**src/rtl/uart_pkg.sv**
```systemverilog
// -----------------------------------------------------------------------------
// uart_pkg
// Shared definitions for the UART receive path.
//   UART_MAX_DATA_BITS : default maximum data bits per frame
//   rx_deser_state_e   : frame FSM states used by rx_deser
//   clamp_len()        : maps a runtime frame length onto 1..size, where a
//                        length of 0 or one larger than size means "size"
// -----------------------------------------------------------------------------
package uart_pkg;

    localparam int UART_MAX_DATA_BITS = 8;

    typedef enum logic {
        RXD_IDLE  = 1'b0,
        RXD_SHIFT = 1'b1
    } rx_deser_state_e;

    // Out-of-range lengths fall back to the full word so a misprogrammed
    // length register still produces complete frames.
    function automatic int clamp_len(input int len, input int size);
        if (len == 0 || len > size) begin
            return size;
        end
        return len;
    endfunction

endpackage

```
**src/rtl/rx_out_buf.sv**
```systemverilog
// -----------------------------------------------------------------------------
// rx_out_buf
// Single-entry valid/ready holding register for completed RX words, with
// sticky overrun detection.
// Ports:
//   i_clk, i_rst : clock, asynchronous active-high reset
//   i_clr        : synchronous clear of the sticky overrun flag
//   i_load       : a completed word is offered this cycle
//   i_word       : the completed word
//   i_ready      : consumer accepts the held word at this edge
//   o_data       : held word, stable while o_valid is high
//   o_valid      : o_data holds an unconsumed word
//   o_overrun    : sticky, a word was offered while the buffer was full
// -----------------------------------------------------------------------------
module rx_out_buf #(
    parameter int WIDTH = 8
) (
    input  logic             i_clk,
    input  logic             i_rst,
    input  logic             i_clr,
    input  logic             i_load,
    input  logic [WIDTH-1:0] i_word,
    input  logic             i_ready,
    output logic [WIDTH-1:0] o_data,
    output logic             o_valid,
    output logic             o_overrun
);

    logic [WIDTH-1:0] r_data;
    logic             r_valid;
    logic             r_overrun;
    logic             w_accept;
    logic             w_drop;

    // A word can only be taken when the slot is empty or is being drained on
    // the same edge; otherwise the incoming word is lost and flagged.
    assign w_accept = r_valid && i_ready;
    assign w_drop   = i_load && r_valid && !i_ready;

    // Holding register and sticky overrun flag. Clearing the overrun flag
    // leaves the held word and its valid flag alone.
    always_ff @(posedge i_clk or posedge i_rst) begin
        if (i_rst) begin
            r_data    <= '0;
            r_valid   <= 1'b0;
            r_overrun <= 1'b0;
        end else begin
            if (i_load && !w_drop) begin
                r_data  <= i_word;
                r_valid <= 1'b1;
            end else if (w_accept) begin
                r_valid <= 1'b0;
            end

            if (i_clr) begin
                r_overrun <= 1'b0;
            end else if (w_drop) begin
                r_overrun <= 1'b1;
            end
        end
    end

    assign o_data    = r_data;
    assign o_valid   = r_valid;
    assign o_overrun = r_overrun;

endmodule

```
**src/rtl/rx_deser.sv**
```systemverilog
// -----------------------------------------------------------------------------
// rx_deser
// Serial-to-parallel deserialiser for the UART RX path. Shifts in one bit per
// strobe, counts bits against a length latched at frame start, and hands each
// completed word to a single-entry valid/ready buffer.
// Parameters:
//   SIZE      : maximum data bits per frame, width of DATA_OUT (1..32)
//   MSB_FIRST : 0 = first received bit lands in word LSB, 1 = in word MSB
// Ports:
//   CLK, RST   : clock, asynchronous active-high reset
//   SHIFT_EN   : sample strobe, DATA_IN captured on edges where high
//   DATA_IN    : serial data bit
//   LEN        : runtime frame length, 0 or >SIZE means SIZE
//   CLR        : synchronous frame abort and overrun clear
//   SR_OUT     : raw shift register contents
//   BIT_CNT    : bits captured in the current frame
//   DATA_OUT   : completed word, right-justified, upper bits zero
//   OUT_VALID  : DATA_OUT holds an unconsumed word
//   OUT_READY  : consumer accepts the word
//   FRAME_DONE : one-cycle pulse after a frame completes
//   OVERRUN    : sticky, a completed word was dropped
// -----------------------------------------------------------------------------
module rx_deser
    import uart_pkg::*;
#(
    parameter int  SIZE      = UART_MAX_DATA_BITS,
    parameter bit  MSB_FIRST = 1'b0,
    localparam int CNT_W     = $clog2(SIZE + 1)
) (
    input  logic             CLK,
    input  logic             RST,
    input  logic             SHIFT_EN,
    input  logic             DATA_IN,
    input  logic [CNT_W-1:0] LEN,
    input  logic             CLR,
    output logic [SIZE-1:0]  SR_OUT,
    output logic [CNT_W-1:0] BIT_CNT,
    output logic [SIZE-1:0]  DATA_OUT,
    output logic             OUT_VALID,
    input  logic             OUT_READY,
    output logic             FRAME_DONE,
    output logic             OVERRUN
);

    rx_deser_state_e r_state;
    rx_deser_state_e w_stateNext;

    logic [SIZE-1:0]  r_sr;
    logic [CNT_W-1:0] r_bitCnt;
    logic [CNT_W-1:0] r_lenQ;
    logic             r_frameDone;

    logic [SIZE-1:0]  w_srBase;
    logic [SIZE-1:0]  w_srNext;
    logic [SIZE-1:0]  w_word;
    logic [SIZE-1:0]  w_mask;
    logic [CNT_W-1:0] w_lenStart;
    logic [CNT_W-1:0] w_lenEff;
    logic [CNT_W-1:0] w_cntNext;
    logic [CNT_W-1:0] w_shamt;
    logic             w_last;
    logic             w_load;

    assign w_lenStart = CNT_W'(clamp_len(int'(LEN), SIZE));

    // Datapath: in IDLE the next strobe starts a fresh frame, so the shift
    // base is zero and the length comes straight from LEN. That lets a
    // one-bit frame complete on its very first strobe. The completed word is
    // built from the post-shift value so it is ready on the last-bit edge.
    always_comb begin
        w_srBase  = (r_state == RXD_IDLE) ? '0 : r_sr;
        w_lenEff  = (r_state == RXD_IDLE) ? w_lenStart : r_lenQ;
        w_cntNext = ((r_state == RXD_IDLE) ? '0 : r_bitCnt) + CNT_W'(1);
        w_last    = (w_cntNext == w_lenEff);
        w_mask    = ~({SIZE{1'b1}} << w_lenEff);
        w_shamt   = CNT_W'(SIZE) - w_lenEff;
        if (MSB_FIRST) begin
            w_srNext    = w_srBase << 1;
            w_srNext[0] = DATA_IN;
            w_word      = w_srNext & w_mask;
        end else begin
            // LSB-first bits enter at the top, so a short frame sits in the
            // upper bits and is right-justified by the shift.
            w_srNext         = w_srBase >> 1;
            w_srNext[SIZE-1] = DATA_IN;
            w_word           = w_srNext >> w_shamt;
        end
    end

    // Next-state logic: abort beats a strobe on the same edge, and a strobe
    // that completes the frame returns to IDLE and offers the word.
    always_comb begin
        w_stateNext = r_state;
        w_load      = 1'b0;
        if (CLR) begin
            w_stateNext = RXD_IDLE;
        end else if (SHIFT_EN) begin
            if (w_last) begin
                w_stateNext = RXD_IDLE;
                w_load      = 1'b1;
            end else begin
                w_stateNext = RXD_SHIFT;
            end
        end
    end

    // State register.
    always_ff @(posedge CLK or posedge RST) begin
        if (RST) begin
            r_state <= RXD_IDLE;
        end else begin
            r_state <= w_stateNext;
        end
    end

    // Shift register, bit counter and latched length. The length is only
    // captured at frame start so mid-frame LEN changes are ignored.
    always_ff @(posedge CLK or posedge RST) begin
        if (RST) begin
            r_sr        <= '0;
            r_bitCnt    <= '0;
            r_lenQ      <= '0;
            r_frameDone <= 1'b0;
        end else begin
            r_frameDone <= w_load;
            if (CLR) begin
                r_sr     <= '0;
                r_bitCnt <= '0;
            end else if (SHIFT_EN) begin
                r_sr     <= w_srNext;
                r_bitCnt <= w_last ? '0 : w_cntNext;
                if (r_state == RXD_IDLE) begin
                    r_lenQ <= w_lenStart;
                end
            end
        end
    end

    rx_out_buf #(
        .WIDTH (SIZE)
    ) u_outBuf (
        .i_clk     (CLK),
        .i_rst     (RST),
        .i_clr     (CLR),
        .i_load    (w_load),
        .i_word    (w_word),
        .i_ready   (OUT_READY),
        .o_data    (DATA_OUT),
        .o_valid   (OUT_VALID),
        .o_overrun (OVERRUN)
    );

    assign SR_OUT     = r_sr;
    assign BIT_CNT    = r_bitCnt;
    assign FRAME_DONE = r_frameDone;

endmodule
```
**config.mk**
```make
export PLATFORM = ihp-sg13g2
export DESIGN_NAME = rx_deser
export DESIGN_NICKNAME = d
export VERILOG_FILES = /design/src/rtl/uart_pkg.sv /design/src/rtl/rx_out_buf.sv /design/src/rtl/rx_deser.sv
export SDC_FILE = /design/constraint.sdc
export NUM_CORES = 1
export LEC_CHECK = 0
export ABC_AREA = 1
export BUFFER_PORTS_ARGS = -buffer_cell sg13g2_buf_2
export CAP_MARGIN = 20
export CORE_MARGIN = 24
export CORE_UTILIZATION = 45
export DETAILED_ROUTE_END_ITERATION = 7
export GPL_ROUTABILITY_DRIVEN = 0
export GPL_TIMING_DRIVEN = 0
export HOLD_SLACK_MARGIN = 0.15
export PLACE_DENSITY = 0.66
export SLEW_MARGIN = 0
export SYNTH_ARGS = -nofsm -noshare
export SYNTH_HDL_FRONTEND = slang
export SYNTH_SLANG_ARGS = --single-unit
```
**constraint.sdc**
```tcl
create_clock -name CLK -period 1.6 [get_ports CLK]
set_input_delay 0.16 -clock CLK [delete_from_list [all_inputs] [get_ports CLK]]
set_output_delay 0.16 -clock CLK [all_outputs]
set_load 0.02 [all_outputs]
```
==> results.txt, run 1 <==
----------------------------------------------------
[Cells and area]
  Area of the multi-input gates ... 1464 sq um
  Final design area excluding fillers ... 3634 sq um
  # fillers ... 395
  FF/Latch Area ... 1372 sq um
  Area growth syn-to-layout ... 15.98%
  Share of post-route cells with drive strength above 1 ... 21.33%
  Final instance count without filler cells ... 286
  Number of nets in the layout ... 298
  Antenna fix cells ... 0

[STA]
  Max-fanout violation count ... 0
  Final-report setup violation count ... 0
  Tightest hold margin ... 0.1913 ns
  Worst path setup slack after routing ... 0.1546 ns
  Setup repair after global routing missed its margin ... false
  Setup TNS after final layout ... 0 ns
  Period utilization ... 90.34%
  Final count of pins violating max slew ... 0
  Fmax ... 0.6919 GHz
  Minimum clock period after layout ... about 1.4 ns
  Transition time of the tightest slew-check pin ... 0.2369 ns
  Number of hold violations in the final report ... 0
  Rel. slew slack ... 90.55%
  Worst setup skew after layout ... between 0.006 and 0.007 ns

[Floorplan]
  Core footprint ... 6592 sq um
  Die boundary width ... 131.4 um
  Number of I/O pins ... 33
  Vertical die dimension ... 131.4 um
  Tap cell count ... 0
  Area of the die ... 17280 sq um
  Num rows ... 21
  Starting density of the core ... 47.54%

[Synth]
  Number of distinct standard cells referenced by the synthesized netlist ... 24
  Area of the mapped netlist ... 3133 sq um
  Primary FF master, synth ... dfrbpq_1
  Net count of the mapped netlist ... 245
  Post-synthesis area per instance ... between 10 and 15 sq um
  Post-synthesis register bit count ... 28
  Post-synthesis xor/xnor area fraction ... 1.853%
  Multiplexer area fraction after synthesis ... 0%
  Compound-Gate Fraction of Synth Area ... under 10%
  Largest family of logic cells by synthesized area ... simple AND/OR/NAND/NOR gates
  Simple-gate area share of the yosys netlist ... a little over a third
  Sequential element share of the synthesized area ... between 40% and 50%
  Post-Synthesis Cells ... between 200 and 250
  Number of warnings reported in the yosys synthesis log ... 1

[Place]
  Area after DPL ... around 3500 sq um
  Number of I/O port buffers ... 32
  Placed cells ... 279
  Setup Slack @ Placement ... 0.04024 ns
  Dpl hpwl ... ~5 mm

[Routing]
  Via count ... 1549
  Iteration-0 DRC count of the detailed router ... 70
  Number of routed nets with antenna violations ... 0
  Total DRC errors in the routed layout ... 0
  Length of routed wiring on Metal2 ... around 3.0 mm
  Total Wirelength ... 5.907 mm
  Ratio of routed vias to standard cells ... 5.416
  Amount of wire on Metal4 after detailed routing ... 138 um
  Metal3 Wirelength ... 2.797 mm
  Number of optimization iterations in the first detailed-route pass ... 4
  DR WL/cell ... 20.65 um

[Critical path]
  Setup CP Type ... flop to flop
  Register-to-Register Path Depth ... 13
  Kind of end point of the critical path ... flop
  Element type at the critical path start ... flop
  Worst path arrival time ... approximately 1.5 ns
  Worst Path Max Fanout ... 8
  Required time at the endpoint of the critical path ... 1.68 ns

[Clock tree]
  Maximum clock path buffer count ... 2
  Buffer type at the clock tree root ... buf_4
  Level count of the clock H-tree ... 2
  Clock tree from TritonCTS ... built
  Clock latency of the later-clocked register in the worst-skew pair ... 0.19 ns
  TritonCTS Buffers ... 5
  Clock slew seen by the registers of the worst setup and hold paths ... approximately 0.05 ns
  Clock Sinks ... 28

[Global route]
  Global Route Metal2 Usage ... about 11%
  Metal4 Use GR ... 0%
  Grt peak-use layer ... Metal2
  Global Route Metal3 Usage ... around 8.6%
  Largest net degree at the start of global routing ... 9
  Initial antenna violation count ... 0
  Aggregate global-route resource usage ... 4.864%
  Global-route congestion overflow total ... 0
  Global-route wire length before repair ... 9.648 mm
  Number of global-route vias before repair ... 1624

[Min path]
  Hold Path Stages ... 4
  Worst min-delay path class ... input port to flop

[Power]
  Worst voltage drop across the vdd grid ... 5.032 mV
  Areal power density over the cells ... 441.9 nW/um^2
  Leakage power figure ... 200.2 nW

[Run status]
  Result of the run ... finished, final reports clean

[Run]
  Total of max-cap violations ... 0

----------------------------------------------------
-- worst max-delay path, stage by stage, from the launching register on --
cell	delay (ns)
dfrbpq_1	0.21
buf_16	0.09
buf_8	0.07
buf_2	0.12
nand2_1	0.05
nand2_1	0.10
inv_1	0.10
nand2_1	0.07
nand2_1	0.09
nand4_1	0.11
buf_2	0.10
buf_2	0.11
nand2_1	0.05
nand2_1	0.05
-- stage by stage --
| stage | power [W] | utilization (%) |
|---|---|---|
| floorplan | 0.001267 | - |
| global placement | 0.001350 | 51.94 |
| detailed placement | 0.001361 | 53.26 |
| CTS | 0.001618 | 54.61 |
| global route | 0.001687 | 55.13 |
| finish | 0.001606 | 55.13 |
-- report_power, final --
| group | internal (W) | total (W) | switching [W] |
|---|---|---|---|
| sequential | 0.00102 | 0.00104 | 0.0000202 |
| combinational | 0.000125 | 0.000313 | 0.000188 |
| clock | 0.000116 | 0.000257 | 0.000142 |
| total | 0.00126 | 0.00161 | 0.000349 |
-- cells in the final DEF, fill, tap and decap left out --
| cell | Yosys | final |
|---|---|---|
| a21o_1 | 2 | 2 |
| a21oi_1 | 12 | 12 |
| a21oi_2 | 1 | 1 |
| buf_1 | 2 | 10 |
| buf_16 | 2 | 2 |
| buf_2 | 1 | 37 |
| buf_4 | 0 | 5 |
| buf_8 | 1 | 2 |
| dfrbpq_1 | 28 | 28 |
| dlygate4sd3_1 | 0 | 1 |
| inv_1 | 22 | 22 |
| inv_2 | 1 | 1 |
| inv_8 | 2 | 2 |
| nand2_1 | 93 | 92 |
| nand2_2 | 6 | 7 |
| nand2b_1 | 2 | 2 |
| nand3_1 | 8 | 8 |
| nand4_1 | 1 | 1 |
| nor2_1 | 16 | 16 |
| nor2_2 | 2 | 2 |
| nor2b_1 | 4 | 4 |
| nor2b_2 | 1 | 1 |
| nor3_1 | 6 | 6 |
| nor3_2 | 1 | 1 |
| o21ai_1 | 17 | 17 |
| xnor2_1 | 4 | 4 |
-- layout make-up --
type | instances | share of cell area, %
multi-input cells | 176 | 40.29
flip-flops and latches | 28 | 37.74
repair buffers | 46 | 11.68
inverters | 25 | 4.493
plain buffers | 6 | 3.794
clock buffers | 5 | 1.997
-- routing by layer --
metal	up-vias	part of all wire, %
Metal5	-	0
Metal3	18	47
Metal4	0	2.3
Metal1	861	-
Metal2	670	50
-- path summary, 6_finish.rpt --
check / from / endpoint / slack, ns
worst max-delay path: r_state$_DFFE_PP0P_ / u_outBuf.o_data[6]$_DFFE_PP0P_ / 0.15
worst min-delay path: OUT_READY / u_outBuf.o_valid$_DFFE_PP0P_ / 0.19
worst max register to register: r_state$_DFFE_PP0P_ / u_outBuf.o_data[6]$_DFFE_PP0P_ / 0.15
worst min register to register: u_outBuf.o_data[7]$_DFFE_PP0P_ / u_outBuf.o_data[7]$_DFFE_PP0P_ / 0.30
max in group asynchronous: RST / u_outBuf.o_overrun$_DFFE_PP0P_ / 0.86
min in group asynchronous: RST / u_outBuf.o_data[6]$_DFFE_PP0P_ / 0.29
-- cells in the mapped netlist (2+ instances only) --
master / n / area [sq um]
nor2_2: 2 / 21.77
nand2_1: 93 / 675.0
nand3_1: 8 / 72.58
inv_8: 2 / 36.29
dfrbpq_1: 28 / 1372
inv_1: 22 / 119.8
o21ai_1: 17 / 154.2
nor2_1: 16 / 116.1
a21o_1: 2 / 25.40
nand2_2: 6 / 65.32
nor3_1: 6 / 54.43
xnor2_1: 4 / 58.06
buf_16: 2 / 90.72
nor2b_1: 4 / 36.29
buf_1: 2 / 14.52
nand2b_1: 2 / 18.14
a21oi_1: 12 / 108.9
-- sequential cells by signal, summed over array words and instances (netlist names) --
signal              cells
BIT_CNT                 4
FRAME_DONE              1
SR_OUT                  8
r_lenQ                  4
r_state                 1
u_outBuf.o_data         8
u_outBuf.o_overrun      1
u_outBuf.o_valid        1
-- repair_timing --
item / CTS / global route
hold endpoints to repair: 1 / 0
hold buffers: 1 / 0
setup endpoints to repair: 0 / 12
resized for setup: 0 / 5
setup buffers: 0 / 1
-- cells by family (layout without fill, tap and decap cells) --
group                     count (synthesis)  after routing
buffers and inverters                    31             82
AOI/OAI and AO/OA                        32             32
DFF                                      28             28
and+or+nand+nor                         140            140
xor gates and xnor gates                  4              4
Note: power is estimated with default switching activity, not from simulation.
==> inputs of run 2 (changes only) <==
--- a/config.mk
+++ b/config.mk
@@ -8,6 +8,7 @@
 export ABC_AREA = 1
 export BUFFER_PORTS_ARGS = -buffer_cell sg13g2_buf_2
 export CAP_MARGIN = 20
+export CORE_ASPECT_RATIO = 1.75
 export CORE_MARGIN = 24
 export CORE_UTILIZATION = 45
 export DETAILED_ROUTE_END_ITERATION = 7
==> run 2 against run 1 <==
Critical path type unchanged. Count of clock-buffer cells in the layout stayed put. Worst setup slack worse by 0.016 ns. Highest routed layer unchanged. Largest cell class unchanged. Global-route usage up 0.57 points. Sequential share of layout area is 0.12 points lower. Total power is 1.2% higher. Die area is 1.8% higher.
==> results.txt, run 2 (same netlist as run 1, synthesis figures left out) <==
----------------------------------------------------
[Power]
  Net switching component of the power ... 0.0003666 W (+4.9%)
  Sequential cell fraction of total power ... 63.7% (-0.8 points)
  Internal portion of total power ... 0.001258 W (+0.18%)
  Proportion of power drawn by the clock network ... 16.6% (+0.6 points)
  Leakage power figure ... 198.9 nW (-0.65%)
  Areal power density over the cells ... 445.2 nW/um^2 (+0.76%)
  Worst voltage drop across the vdd grid ... 3.578 mV (-29%)
  Overall power after layout ... 0.001625 W (+1.2%)
  Switching portion of total power ... 22.56% (+0.80 points)
  Portion of total power attributed to combinational logic ... 19.8% (+0.3 points)

[Global route]
  Global-route wire length before repair ... 10.15 mm (+5.2%)
  Number of global-route vias before repair ... 1535 (-5.5%)
  Global-route congestion overflow total ... 0 (unchanged)
  Aggregate global-route resource usage ... 5.432% (+0.57 points)
  Largest net degree at the start of global routing ... 9 (unchanged)
  Initial antenna violation count ... 0 (unchanged)

[STA]
  Worst path setup slack after routing ... 0.1381 ns (-0.01649 ns)
  Fmax ... 0.6841 GHz (-1.1%)
  Number of hold violations in the final report ... 0 (unchanged)
  Final count of pins violating max slew ... 0 (unchanged)
  Setup TNS after final layout ... 0 ns (unchanged)
  Max-fanout violation count ... 0 (unchanged)
  Worst setup skew after layout ... 0.01035 ns (+0.004037 ns)
  Rel. slew slack ... 88.96% (-1.6 points)
  Final-report setup violation count ... 0 (unchanged)
  Transition time of the tightest slew-check pin ... 0.2769 ns (+0.03996 ns)
  Setup repair after global routing missed its margin ... false
  Period utilization ... 91.37% (+1.0 points)
  Minimum clock period after layout ... 1.462 ns (+0.01649 ns)

[Min path]
  Hold Path Stages ... 4 (unchanged)
  Worst min-delay path class ... input port to flop

[Critical path]
  Worst path arrival time ... 1.55 ns (+0.02 ns)
  Required time at the endpoint of the critical path ... 1.68 ns (about the same)
  Kind of end point of the critical path ... flop
  Crit. path cell count ... 13 (unchanged)
  Setup CP Type ... flop to flop
  Buffering stage count on the worst path with inverters included ... 6 (unchanged)
  Element type at the critical path start ... flop
  Register-to-Register Path Depth ... 13 (unchanged)
  Top Family by Delay on Critical Path ... buffers and inverters
  Ordered list of cells on the worst path ... buf_16 -> inv_8 -> buf_2 -> nand2_1 -> nand2_1 -> inv_1 -> xnor2_1 -> nor2_2 -> nand4_1 -> buf_2 -> buf_2 -> nand2_1 -> nand2_1
  Worst Path Max Fanout ... 8 (unchanged)
  Top cell by count, worst path ... nand2_1
  Critical-path top delay cell ... dfrbpq_2
  Largest incremental delay on the critical path ... 0.21 ns (about the same)

[Clock tree]
  Buffer type at the clock tree root ... buf_4
  TritonCTS Buffers ... 5 (unchanged)
  Clock Sinks ... 28 (unchanged)
  Clock latency of the later-clocked register in the worst-skew pair ... 0.20 ns (about the same)
  Level count of the clock H-tree ... 2 (unchanged)
  Clock slew seen by the registers of the worst setup and hold paths ... 0.06 ns (about the same)
  Maximum clock path buffer count ... 2 (unchanged)
  Clock tree from TritonCTS ... built

[Routing]
  Metal3 Wirelength ... 2.366 mm (-15%)
  Amount of wire on Metal4 after detailed routing ... 250 um (+81%)
  DR WL/cell ... 22.51 um (+9.0%)
  Length of routed wiring on Metal2 ... 3.865 mm (+30%)
  Number of routed nets with antenna violations ... 0 (unchanged)
  Number of optimization iterations in the first detailed-route pass ... 4 (unchanged)
  Total DRC errors in the routed layout ... 0 (unchanged)
  Via count ... 1600 (+3.3%)
  Total Wirelength ... 6.482 mm (+9.7%)
  Ratio of routed vias to standard cells ... 5.556 (+2.6%)
  Iteration-0 DRC count of the detailed router ... 132 (+89%)

[Floorplan]
  Number of I/O pins ... 33 (unchanged)
  Tap cell count ... 0 (unchanged)
  Core footprint ... 6655 sq um (+0.96%)
  Num rows ... 28 (+33%)
  Die boundary width ... 111.1 um (-15%)
  Vertical die dimension ... 158.4 um (+20%)
  Area of the die ... 17590 sq um (+1.8%)
  Starting density of the core ... 47.08% (-0.45 points)

[Cells and area]
  Most common cell after layout, fill and taps aside ... nand2_1
  FF/Latch Area ... 1374 sq um (+0.13%)
  Antenna fix cells ... 0 (unchanged)
  Area growth syn-to-layout ... 16.50%
  Area of the multi-input gates ... 1464 sq um (unchanged)
  Share of post-route cells with drive strength above 1 ... 21.53% (+0.20 points)
  Number of nets in the layout ... 300 (+0.67%)
  Leading cell types in the layout, fill and taps excluded ... nand2_1, buf_2, dfrbpq_1, inv_1, o21ai_1
  Final design area excluding fillers ... 3651 sq um (+0.45%)
  # fillers ... 425 (+7.6%)

[Place]
  Dpl hpwl ... 5.223 mm (+6.6%)
  Area after DPL ... 3511 sq um (unchanged)
  Number of I/O port buffers ... 32 (unchanged)
  Setup Slack @ Placement ... 0.02039 ns (-0.01985 ns)

[Run status]
  Result of the run ... finished, final reports clean

[Run]
  Total of max-cap violations ... 0 (unchanged)

----------------------------------------------------
[run 2: changes by cell type in the layout (fill, tap and decap cells not counted)]
cell / delta
dfrbpq_2: +1
dfrbpq_1: -1
buf_1: +2
[run 2: per-stage QoR]
stage          std cells  utilization [%]  hold slack, ns
2_1_floorplan        235                -          0.2412
3_3_place_gp         267            51.44          0.2804
3_5_place_dp         279            52.75          0.2822
4_1_cts              285            54.14          0.1711
5_1_grt              288            54.85          0.1706
6_report             288            54.85          0.1814
[run 2: final cells by class]
cell class	count	area share, %
multi-input cells	176	40.11
inverters	25	4.473
flip-flops and latches	28	37.62
clock buffers	5	1.988
plain buffers	6	3.777
repair buffers	48	12.03
[run 2: repair_timing]
action                                 4_1_cts  5_1_grt
pin swaps                                    0        1
setup endpoints to repair                    7        9
gates resized for setup                      2        4
hold buffers                                 1        0
endpoints found under the hold margin        1        0
setup buffers                                0        3
[run 2: worst min-delay path, stage by stage]
cell and delay (ns):
buf_2 0.05, inv_1 0.02, nand2_1 0.05, nand2_1 0.05
[run 2: routing by layer]
metal   GRT usage (%)  share of wire [%]
Metal2          16.36                 60
Metal3          6.716                 37
Metal4              0                3.9
Metal5              0                  0
[run 2: path summary, 6_finish.rpt]
path | start | to | slack [ns]
setup reg to reg | r_state$_DFFE_PP0P_ | u_outBuf.o_data[1]$_DFFE_PP0P_ | 0.14
max in group asynchronous | RST | u_outBuf.o_data[7]$_DFFE_PP0P_ | 0.70
hold / removal | OUT_READY | u_outBuf.o_valid$_DFFE_PP0P_ | 0.18
hold reg to reg | u_outBuf.o_overrun$_DFFE_PP0P_ | u_outBuf.o_overrun$_DFFE_PP0P_ | 0.29
setup / recovery | r_state$_DFFE_PP0P_ | u_outBuf.o_data[1]$_DFFE_PP0P_ | 0.14
min in group asynchronous | RST | u_outBuf.o_valid$_DFFE_PP0P_ | 0.33
[run 2: power groups by stage]
stage	Sequential (W)	Combinational, W	Clock, W
final	0.00103	0.000321	0.000269
after global routing	0.00104	0.000356	0.000312
after CTS	0.00103	0.000319	0.000281
after detailed placement	0.00105	0.000314	0
after global placement	0.00105	0.000302	0
after floorplan	0.00107	0.000198	0
==> inputs of run 3 (changes only) <==
--- a/config.mk
+++ b/config.mk
@@ -8,7 +8,7 @@
 export ABC_AREA = 1
 export BUFFER_PORTS_ARGS = -buffer_cell sg13g2_buf_2
 export CAP_MARGIN = 20
-export CORE_ASPECT_RATIO = 1.75
+export CORE_ASPECT_RATIO = 0.9
 export CORE_MARGIN = 24
 export CORE_UTILIZATION = 45
 export DETAILED_ROUTE_END_ITERATION = 7
@@ -19,4 +19,5 @@
 export SLEW_MARGIN = 0
 export SYNTH_ARGS = -nofsm -noshare
 export SYNTH_HDL_FRONTEND = slang
+export SYNTH_HIERARCHICAL = 1
 export SYNTH_SLANG_ARGS = --single-unit
==> run 3 against run 2 <==
Via count decreased by 3.1%. Non-clock buffer count rose by 2. Combinational power shrank 3%. Clock power shrank 6%. First-iteration DRC count down 39%. Worst setup slack got worse by 0.017 ns. Sequential share of layout area increased by 0.47 points. Critical endpoint is now u_outBuf/o_overrun$_DFFE_PP0P_. Largest power group unchanged.
==> results.txt, run 3 <==
----------------------------------------------------
[Run status]
  Result of the run ... finished, final reports clean

[Synth]
  Largest cells by area after synthesis ... dfrbpq_1, nand2_1, nand3_1
  Area share of the leading cell type in the synthesized netlist ... 45.03% (+1.3 points)
  Number of distinct standard cells referenced by the synthesized netlist ... 25 (+4.2%)
  Number of warnings reported in the yosys synthesis log ... 4 (+3)
  Post-synthesis area per instance ... 13.78 sq um (+3.4%)
  Library cell with the highest instance count after synthesis ... nand2_1
  Sequential element share of the synthesized area ... 45.03% (+1.3 points)
  Net count of the mapped netlist ... 231 (-5.7%)
  Post-Synthesis Cells ... 221 (-6.0%)
  Most numerous cell types in the synthesized netlist ... nand2_1, dfrbpq_1, nand3_1
  Post-synthesis register bit count ... 28 (unchanged)
  Primary FF master, synth ... dfrbpq_1
  Leading area contributor after synthesis ... dfrbpq_1
  Area of the mapped netlist ... 3046 sq um (-2.8%)

[Min path]
  Worst min-delay path class ... input port to flop

[Global route]
  Global-route congestion overflow total ... 0 (unchanged)
  Initial antenna violation count ... 0 (unchanged)
  Global-route wire length before repair ... 9.309 mm (-8.3%)
  Largest net degree at the start of global routing ... 9 (unchanged)
  Number of global-route vias before repair ... 1620 (+5.5%)
  Aggregate global-route resource usage ... 4.853% (-0.58 points)

[STA]
  Final count of pins violating max slew ... 0 (unchanged)
  Setup repair after global routing missed its margin ... false
  Period utilization ... 92.40% (+1.0 points)
  Tightest hold margin ... 0.1784 ns (-0.003031 ns)
  Fmax ... 0.6764 GHz (-1.1%)
  Max-fanout violation count ... 0 (unchanged)
  Transition time of the tightest slew-check pin ... 0.2931 ns (+0.01621 ns)
  Rel. slew slack ... 88.31% (-0.65 points)
  Number of hold violations in the final report ... 0 (unchanged)
  Minimum clock period after layout ... 1.478 ns (+0.01659 ns)
  Final-report setup violation count ... 0 (unchanged)
  Worst setup skew after layout ... 0.005098 ns (-0.005254 ns)

[Clock tree]
  Buffer type at the clock tree root ... buf_4
  Clock latency of the later-clocked register in the worst-skew pair ... 0.19 ns (about the same)
  Clock tree from TritonCTS ... built
  Level count of the clock H-tree ... 2 (unchanged)
  Maximum clock path buffer count ... 2 (unchanged)
  Clock Sinks ... 28 (unchanged)
  TritonCTS Buffers ... 5 (unchanged)
  Clock slew seen by the registers of the worst setup and hold paths ... 0.05 ns (about the same)

[Floorplan]
  Tap cell count ... 0 (unchanged)
  Starting density of the core ... 49.09% (+2.0 points)
  Num rows ... 19 (-32%)
  Vertical die dimension ... 126.1 um (-20%)
  Die boundary width ... 134.7 um (+21%)
  Area of the die ... 16980 sq um (-3.5%)
  Core footprint ... 6205 sq um (-6.8%)
  Number of I/O pins ... 33 (unchanged)

[Routing]
  Highest signal layer in the routed design ... Metal4
  Length of routed wiring on Metal2 ... 2.922 mm (-24%)
  Total DRC errors in the routed layout ... 0 (unchanged)
  Metal3 Wirelength ... 2.942 mm (+24%)
  Amount of wire on Metal4 after detailed routing ... 128 um (-49%)
  Number of routed nets with antenna violations ... 0 (unchanged)
  Via count ... 1551 (-3.1%)
  Number of optimization iterations in the first detailed-route pass ... 4 (unchanged)
  Total Wirelength ... 5.993 mm (-7.5%)
  Iteration-0 DRC count of the detailed router ... 81 (-39%)
  DR WL/cell ... 21.71 um (-3.5%)
  Ratio of routed vias to standard cells ... 5.620 (+1.2%)

[Cells and area]
  Area growth syn-to-layout ... 18.34%
  Final core occ ... 58.10% (+3.2 points)
  Number of nets in the layout ... 288 (-4.0%)
  Leading cell types in the layout, fill and taps excluded ... nand2_1, buf_2, dfrbpq_1, nand3_1, inv_1
  Most common cell after layout, fill and taps aside ... nand2_1
  Share of post-route cells with drive strength above 1 ... 22.83% (+1.3 points)
  Antenna fix cells ... 0 (unchanged)

[Critical path]
  Critical-path top delay cell ... dfrbpq_2
  Largest incremental delay on the critical path ... 0.21 ns (about the same)
  Top Family by Delay on Critical Path ... simple AND/OR/NAND/NOR gates
  Buffering stage count on the worst path with inverters included ... 5 (-1)
  Setup CP Type ... flop to flop
  Required time at the endpoint of the critical path ... 1.67 ns (about the same)
  Worst path arrival time ... 1.55 ns (about the same)
  Element type at the critical path start ... flop
  Kind of end point of the critical path ... flop
  Worst Path Max Fanout ... 8 (unchanged)
  Ordered list of cells on the worst path ... buf_16 -> buf_8 -> buf_4 -> nand2_2 -> xnor2_1 -> nand2_1 -> nand2_1 -> nand2_2 -> nor2_2 -> buf_1 -> buf_1 -> nand3_1 -> a21oi_1

[Power]
  Portion of total power attributed to combinational logic ... 19.5% (-0.3 points)
  Net switching component of the power ... 0.0003482 W (-5.0%)
  Switching portion of total power ... 21.72% (-0.84 points)
  Worst voltage drop across the vdd grid ... 4.960 mV (+39%)
  Sequential cell fraction of total power ... 64.7% (+1.0 points)
  Overall power after layout ... 0.001603 W (-1.4%)
  Proportion of power drawn by the clock network ... 15.8% (-0.8 points)
  Areal power density over the cells ... 444.7 nW/um^2 (-0.11%)
  Leakage power figure ... 179.0 nW (-10%)
  Internal portion of total power ... 0.001255 W (-0.28%)

[Run]
  Total of max-cap violations ... 0 (unchanged)

[Place]
  Dpl hpwl ... 4.694 mm (-10%)
  Number of I/O port buffers ... 32 (unchanged)

----------------------------------------------------
run 3: cell count changes in the layout (fill, tap and decap cells not counted), sizes merged, moves of 2 or more:
cell,previous run,this run
inv,25,21
buf,58,60
nand2,99,79
nor3,7,2
o21ai,17,15
a21oi,13,16
xnor2,4,6
nand3,8,19
nor2,18,15
run 3: cell families (layout without fill, tap and decap cells):
| kind of cell | Yosys count | in the layout | synth area share [%] |
|---|---|---|---|
| AOI/OAI and AO/OA | 33 | 33 | 10.00 |
| xor gates and xnor gates | 6 | 6 | 2.859 |
| DFF | 28 | 28 | 45.03 |
| buffers and inverters | 27 | 82 | 8.279 |
| and+or+nand+nor | 126 | 126 | 33.23 |
| muxes | 1 | 1 | 0.5956 |
run 3: worst paths after layout:
kind / startpoint / to / slack, ns / depth (start not counted)
max reg2reg: r_state$_DFFE_PP0P_ / u_outBuf/o_overrun$_DFFE_PP0P_ / 0.12 / 13
min reg2reg: u_outBuf/o_data[4]$_DFFE_PP0P_ / u_outBuf/o_data[4]$_DFFE_PP0P_ / 0.29 / 2
min in group asynchronous: RST / u_outBuf/o_overrun$_DFFE_PP0P_ / 0.22 / 2
max: r_state$_DFFE_PP0P_ / u_outBuf/o_overrun$_DFFE_PP0P_ / 0.12 / 13
max in group asynchronous: RST / SR_OUT[0]$_DFFE_PP0P_ / 0.91 / 4
min: OUT_READY / u_outBuf/o_valid$_DFFE_PP0P_ / 0.18 / 4
run 3: cell type report:
type,count,area [sq um]
buffer,5,97.98
clock buffer,5,72.58
fill,366,2600
inverter,21,139.7
multi-input combinational,166,1437
sequential,28,1374
timing repair buffer,51,484.4
run 3: per-stage QoR:
stage          area [sq um]  std cells  TNS, ns  worst slack, ns
6_report               3605        276        0           0.1215
3_5_place_dp           3417        264   -3.219          -0.3855
3_3_place_gp           3337        253        0          0.01406
2_1_floorplan          3046        221        0           0.2737
5_1_grt                3605        276        0         0.003021
4_1_cts                3547        271        0          0.01255
run 3: tightest hold or removal path, delay by kind of cell:
family | cells | cell delay (ns)
buf+inv | 2 | 0.09
simple gates | 2 | 0.09
run 3: power groups by stage:
stage | Combinational [W] | Sequential (W) | Clock (W)
6_report | 0.000312 | 0.00104 | 0.000254
2_1_floorplan | 0.000191 | 0.00107 | 0
3_3_place_gp | 0.000293 | 0.00105 | 0
5_1_grt | 0.000349 | 0.00104 | 0.000282
3_5_place_dp | 0.000301 | 0.00105 | 0
4_1_cts | 0.000310 | 0.00104 | 0.000259
run 3: per-layer routing:
metal	vias to the layer above	track usage, %
Metal2	688	10.85
Metal5	-	0
Metal1	835	-
Metal3	28	8.734
Metal4	0	0
run 3: what timing repair did:
action,CTS,global route
hold buffers,1,0
setup buffers,1,6
endpoints found under the hold margin,1,0
pin swaps,1,3
setup endpoints to repair,10,9
gates resized for setup,10,2
